File: src/rtl/chunked_extender_pkg.sv
// -----------------------------------------------------------------------------
// chunked_extender_pkg
// Shared definitions for the chunked operand extender:
//   ext_mode_e : fill-mode encodings presented on in_mode
//   state_e    : control FSM states of the top level
//   fill_bit() : selects the bit replicated above the operand for a given mode
// -----------------------------------------------------------------------------
package chunked_extender_pkg;

    typedef enum logic [1:0] {
        EXT_ZERO = 2'b00,
        EXT_SIGN = 2'b01,
        EXT_ONES = 2'b10,
        EXT_RSVD = 2'b11
    } ext_mode_e;

    typedef enum logic [1:0] {
        ST_IDLE = 2'b00,
        ST_FILL = 2'b01,
        ST_HOLD = 2'b10
    } state_e;

    // Reserved mode behaves like zero-extend; the transaction is flagged instead.
    function automatic logic fill_bit(input ext_mode_e mode, input logic msb);
        case (mode)
            EXT_SIGN: return msb;
            EXT_ONES: return 1'b1;
            default:  return 1'b0;
        endcase
    endfunction

endpackage

File: src/rtl/ext_chunk_gen.sv
// -----------------------------------------------------------------------------
// ext_chunk_gen
// Combinational generator of one CHUNK_W-bit slice of the extended result.
// Result bit (idx*CHUNK_W + k) takes in_data at that position when it lies
// inside the operand, otherwise the fill bit, so a slice straddling the
// operand boundary mixes both sources.
// Ports:
//   in_data [IN_W]    latched operand
//   fill    [1]       bit replicated above the operand
//   idx     [IDX_W]   slice index being produced
//   chunk   [CHUNK_W] generated slice
// -----------------------------------------------------------------------------
module ext_chunk_gen
    import chunked_extender_pkg::*;
#(
    parameter int IN_W    = 4,
    parameter int CHUNK_W = 4,
    parameter int IDX_W   = 3
) (
    input  logic [IN_W-1:0]    in_data,
    input  logic               fill,
    input  logic [IDX_W-1:0]   idx,
    output logic [CHUNK_W-1:0] chunk
);

    // Constant-indexed mux per bit avoids a variable select that could run
    // past the operand.
    always_comb begin
        chunk = {CHUNK_W{fill}};
        for (int k = 0; k < CHUNK_W; k++) begin
            for (int j = 0; j < IN_W; j++) begin
                if (int'(idx) * CHUNK_W + k == j) begin
                    chunk[k] = in_data[j];
                end
            end
        end
    end

endmodule

File: src/rtl/chunked_extender.sv
// -----------------------------------------------------------------------------
// chunked_extender
// Multi-cycle zero/sign/ones extender. An IN_W-bit operand accepted on the
// input handshake is expanded into an OUT_W-bit result, one CHUNK_W slice per
// clock, then held on the output handshake until consumed.
// Ports:
//   clk, rst_n            clock (rising edge), synchronous active-low reset
//   in_valid / in_ready   operand handshake
//   in_data  [IN_W]       operand
//   in_mode  [2]          00 zero, 01 sign, 10 ones, 11 reserved (flagged)
//   out_valid / out_ready result handshake
//   out_data [OUT_W]      extended result
//   out_err  [1]          result came from a reserved-mode transaction
//   busy     [1]          FSM is not idle
// -----------------------------------------------------------------------------
module chunked_extender
    import chunked_extender_pkg::*;
#(
    parameter int IN_W    = 4,
    parameter int OUT_W   = 32,
    parameter int CHUNK_W = 4
) (
    input  logic             clk,
    input  logic             rst_n,
    input  logic             in_valid,
    output logic             in_ready,
    input  logic [IN_W-1:0]  in_data,
    input  logic [1:0]       in_mode,
    output logic             out_valid,
    input  logic             out_ready,
    output logic [OUT_W-1:0] out_data,
    output logic             out_err,
    output logic             busy
);

    localparam int NCHUNK = OUT_W / CHUNK_W;
    localparam int IDX_W  = (NCHUNK > 1) ? $clog2(NCHUNK) : 1;
    localparam logic [IDX_W-1:0] LAST_IDX = IDX_W'(NCHUNK - 1);

    if (CHUNK_W < 1 || IN_W < 1 || IN_W > OUT_W || (OUT_W % CHUNK_W) != 0) begin : g_param_check
        $error("chunked_extender: illegal parameters IN_W=%0d OUT_W=%0d CHUNK_W=%0d",
               IN_W, OUT_W, CHUNK_W);
    end

    state_e             state_q, state_d;
    logic [IN_W-1:0]    data_q, data_d;
    logic               fill_q, fill_d;
    logic               err_q, err_d;
    logic [IDX_W-1:0]   idx_q, idx_d;
    logic [OUT_W-1:0]   out_data_q, out_data_d;
    logic [CHUNK_W-1:0] chunk;
    logic               accept;

    ext_chunk_gen #(
        .IN_W    (IN_W),
        .CHUNK_W (CHUNK_W),
        .IDX_W   (IDX_W)
    ) u_chunk_gen (
        .in_data (data_q),
        .fill    (fill_q),
        .idx     (idx_q),
        .chunk   (chunk)
    );

    // HOLD passes out_ready through so a consumed result and a new operand can
    // share one edge; reset forces the input closed.
    assign in_ready  = rst_n && ((state_q == ST_IDLE) || (state_q == ST_HOLD && out_ready));
    assign accept    = in_valid && in_ready;
    assign out_valid = (state_q == ST_HOLD);
    assign out_err   = out_valid && err_q;
    assign out_data  = out_data_q;
    assign busy      = (state_q != ST_IDLE);

    always_comb begin
        // NOTE: every signal gets its hold value first so no path through the
        // case below leaves one unassigned (which would infer a latch).
        state_d    = state_q;
        data_d     = data_q;
        fill_d     = fill_q;
        err_d      = err_q;
        idx_d      = idx_q;
        out_data_d = out_data_q;

        case (state_q)
            ST_FILL: begin
                for (int c = 0; c < NCHUNK; c++) begin
                    if (idx_q == IDX_W'(c)) begin
                        out_data_d[c*CHUNK_W +: CHUNK_W] = chunk;
                    end
                end
                if (idx_q == LAST_IDX) begin
                    state_d = ST_HOLD;
                    idx_d   = '0;
                end else begin
                    idx_d = idx_q + IDX_W'(1);
                end
            end
            ST_HOLD: begin
                if (out_ready) begin
                    state_d = ST_IDLE;
                end
            end
            ST_IDLE: ;
            default: state_d = ST_IDLE;
        endcase

        // accept is only possible in IDLE or in HOLD while the result drains,
        // so it overrides whatever the case chose.
        if (accept) begin
            data_d     = in_data;
            fill_d     = fill_bit(ext_mode_e'(in_mode), in_data[IN_W-1]);
            err_d      = (ext_mode_e'(in_mode) == EXT_RSVD);
            out_data_d = '0;
            idx_d      = '0;
            state_d    = ST_FILL;
        end
    end

    // NOTE: state registers use non-blocking assignments so every flop samples
    // the pre-edge values regardless of process ordering.
    always_ff @(posedge clk) begin
        if (!rst_n) begin
            state_q    <= ST_IDLE;
            data_q     <= '0;
            fill_q     <= 1'b0;
            err_q      <= 1'b0;
            idx_q      <= '0;
            out_data_q <= '0;
        end else begin
            state_q    <= state_d;
            data_q     <= data_d;
            fill_q     <= fill_d;
            err_q      <= err_d;
            idx_q      <= idx_d;
            out_data_q <= out_data_d;
        end
    end

endmodule

File: config.mk
export PLATFORM = ihp-sg13g2
export DESIGN_NAME = chunked_extender
export DESIGN_NICKNAME = d
export VERILOG_FILES = /design/src/rtl/chunked_extender_pkg.sv /design/src/rtl/ext_chunk_gen.sv /design/src/rtl/chunked_extender.sv
export SDC_FILE = /design/constraint.sdc
export NUM_CORES = 1
export LEC_CHECK = 0
export BUFFER_PORTS_ARGS = -buffer_cell sg13g2_buf_2
export CAP_MARGIN = 20
export CORE_MARGIN = 20
export CORE_UTILIZATION = 48
export DETAILED_ROUTE_END_ITERATION = 10
export MAX_ROUTING_LAYER = Metal4
export PLACE_DENSITY = 0.75
export SYNTH_ARGS = -nofsm -noshare
export SYNTH_HDL_FRONTEND = slang
export SYNTH_SLANG_ARGS = --single-unit
File: constraint.sdc
create_clock -name clk -period 0.9 [get_ports clk]
set_input_delay 0.18 -clock clk [delete_from_list [all_inputs] [get_ports clk]]
set_output_delay 0.18 -clock clk [all_outputs]
set_load 0.03 [all_outputs]
==> summary.md <==
| Metric | Value |
|---|---|
| Nets@finish | `roughly 310` |
| Synth warn | `1` |
| Synth Instances | `180` |
| Tapcells | `0` |
| Number of port buffers | `between 40 and 50` |
| Clk slew on worst S/H paths | `approximately 0.050 ns` |
| Num CTS Buffers | `9` |
| Setup Skew | `approximately 0.0037 ns` |
| Final worst-path cycle share | `110.9%` |
| Ports | `between 40 and 50` |
| Max-Cap Viols | `0` |
| Die Height | `around 120 um` |
| Mux contribution to synthesized area | `0%` |
| CTS tree | `built` |
| Vias | `1544` |
| HPWL after DPL | `4554 um` |
| XOR/XNOR share of the synthesized area | `less than 1%` |
| Simple-gate area share of the yosys netlist | `20.44%` |
| Worst-Margin Slew | `0.1552 ns` |
| Total Routing Usage GR | `7.912%` |
| Cell variety after synth | `23` |
| Inst Count DP | `between 200 and 300` |
| # rows | `21` |
| CTS Buffer Depth | `2` |
| Max-fanout violation count | `0` |
| Max VDD drop | `approximately 0.0074 V` |
| Area fraction in compound gates after synthesis | `about an eighth` |
| CP Class | `flip-flop to output port` |
| Filler cells | `roughly 300` |
| Die area | `around 0.015 mm^2` |
| Metal3 WL | `roughly 2600 um` |
| Detailed Route WL | `just over 6000 um` |
| Placer Congestion | `0.6421` |
| Dpl ws | `-0.05568 ns` |
| Mapped Area | `0.003302 mm^2` |
| Clock Latency Late Sink | `between 0.2 and 0.25 ns` |
| Worst setup margin | `-0.09818 ns` |
| Routed WL per cell | `approximately 20 um` |
| Hold Fails Final Rpt | `0` |
| Largest net degree at the start of global routing | `9` |
| Drt initial violations | `between 40 and 50` |
| Hold-fix buffers, CTS | `0` |
| Slew Viols, Final | `0` |
| Final setup violation count | `33` |
| Vias in the first global route | `1613` |
| Seq cells post-synth | `43` |
| Total chip power | `3.680 mW` |
| CTS Sinks | `43` |
| Core area | `0.006554 mm^2` |
| Initial antenna violation count | `0` |
| Starting Density | `50.39%` |
| GRT overflow | `0` |
| Violated checks | `negative setup slack` |
| H-Tree Depth | `3` |
| Fin cells | `about 300` |
| Hold Path Class | `primary input to flip-flop` |
| Metal2 wire length | `3474 um` |
| Layout cell share with drive strength beyond 1 | `between 30% and 40%` |
| Remaining antenna violation count | `0` |
| Worst path required time | `slightly above 0.7 ns` |
| Min Clock Period, post-route | `approximately 1 ns` |
| Relative slew margins | `between 90% and 100%` |
| Worst EP arrival | `approximately 0.82 ns` |
| DR WL Metal4 | `65 um` |
| Via density | `around 5` |
| Area grow syn2layout | `42.25%` |
| Fin util | `between 70% and 80%` |
| Register area share after synthesis | `approximately 64%` |
| Max FO, Critical Path | `5` |
| Pwr dens | `roughly 780 mW/mm^2` |
| First-pass GRT wire length | `between 9000 and 10000 um` |
| RSZ-0062 raised after global routing | `yes` |
| Peak Freq | `roughly 1000 MHz` |
| CP endpoint kind | `output port` |
| TritonRoute pass-1 iters | `4` |
| Antenna diode count | `0` |
| Startpoint types | `flip-flop` |
| Leakage power | `approximately 150 nW` |
| Avg Cell Area, Syn | `roughly 18 um^2` |
| DIE WIDTH | `roughly 120 um` |
| Largest family of logic cells by synthesized area | `simple AND/OR/NAND/NOR gates` |
| Clk root buf | `buf_4` |
| DRC viols | `0` |
| Run status | `finished, violations left` |
layer usage:
| metal | part of all wire, % | global-route usage, % | vias to the layer above |
|---|---|---|---|
| Metal2 | 57 | 14.77 | 685 |
| Metal5 | 0 | - | - |
| Metal1 | - | - | 849 |
| Metal4 | 1.1 | 0 | 0 |
| Metal3 | 42 | 8.699 | 10 |
through the flow:
stage / instance area (um^2) / TNS (ns) / hold slack, ns
final: 4697 / -1.606 / 0.1180
after global routing: 4697 / -3.597 / 0.09708
after CTS: 4527 / -1.200 / 0.1093
after detailed placement: 4208 / -0.1892 / 0.2879
after global placement: 4208 / -0.07149 / 0.2817
after floorplan: 3616 / -0.01940 / 0.2646
kinds of logic (layout without fill, tap and decap cells):
logic type,after synthesis,after routing
AND/OR/NAND/NOR,78,78
AO/OA/AOI/OAI,45,45
flip-flops,43,43
buffers and inverters,11,98
XOR/XNOR,2,2
other,1,43
critical path, cell delays in order, from the launching register on:
cell	delay (ns)
dfrbpq_2	0.21
nor2b_2	0.09
buf_1	0.08
nor3_2	0.08
buf_2	0.14
registers in the layout, summed over array words and instances, names as in the netlist:
| register | flops |
|---|---|
| out_data | 32 |
| err_q | 1 |
| data_q | 4 |
| fill_q | 1 |
| idx_q | 3 |
| state_q | 2 |
final cells by class:
type                       count  area (um^2)  share of cell area (%)
inverter                       6        32.66                  0.6952
multi-input combinational    125         1295                   27.58
tie                           43        312.1                   6.643
clock inverter                 5        27.22                  0.5794
timing repair buffer          76        772.9                   16.45
clock buffer                  11        145.2                   3.090
sequential                    43         2112                   44.96
power by group:
group          switching (mW)  internal (mW)  total [mW]
registers              0.0147           2.61        2.63
clock network           0.428          0.409       0.837
logic                   0.119         0.0979       0.217
synthesized netlist by cell type:
library cell	instances	area share, %
nand2b_1	14	3.8
inv_1	6	0.99
nor3_2	1	0.49
nand2_1	36	7.9
or3_1	1	0.38
tiehi	1	0.22
dfrbpq_1	43	64
nor2_1	2	0.44
xnor2_1	2	0.88
and2_1	2	0.55
buf_2	4	1.1
nand3_1	3	0.82
nand4_1	2	0.66
nor2b_2	1	0.38
o21ai_1	3	0.82
nor3_1	1	0.27
nor2b_1	5	1.4
nand3b_1	1	0.38
buf_1	1	0.22
nor4_2	1	0.66
a21oi_1	42	12
or2_2	1	0.33
or2_1	7	1.9
layout by cell type (no fill, tap or decap), types with 4 or more instances in the layout:
| cell type | netlist | layout |
|---|---|---|
| buf_8 | 0 | 6 |
| nand2_1 | 36 | 32 |
| buf_4 | 0 | 13 |
| nor2b_2 | 1 | 4 |
| a21oi_1 | 42 | 17 |
| nand2b_1 | 14 | 13 |
| buf_1 | 1 | 16 |
| nand2_2 | 0 | 4 |
| dfrbpq_1 | 43 | 40 |
| buf_2 | 4 | 52 |
| or2_2 | 1 | 6 |
| tiehi | 1 | 43 |
| a21oi_2 | 0 | 25 |
| inv_1 | 6 | 11 |
final timing paths:
path	slack (ns)	end	startpoint	cells after the start
worst max-delay path	-0.1	in_ready	state_q[1]$_SDFFE_PP0P_	4
worst max register to register	-0.09	out_data[14]$_SDFFE_PP0P_	state_q[1]$_SDFFE_PP0P_	6
worst min-delay path	0.12	data_q[2]$_SDFFE_PN0P_	in_data[2]	3
worst min register to register	0.29	out_data[12]$_SDFFE_PP0P_	out_data[12]$_SDFFE_PP0P_	2
timing repair:
action	in CTS	in global routing
pin swaps	4	11
resized for setup	17	37
setup buffers	7	1
setup endpoints to repair	27	43
(Power assumes the default switching activity.)
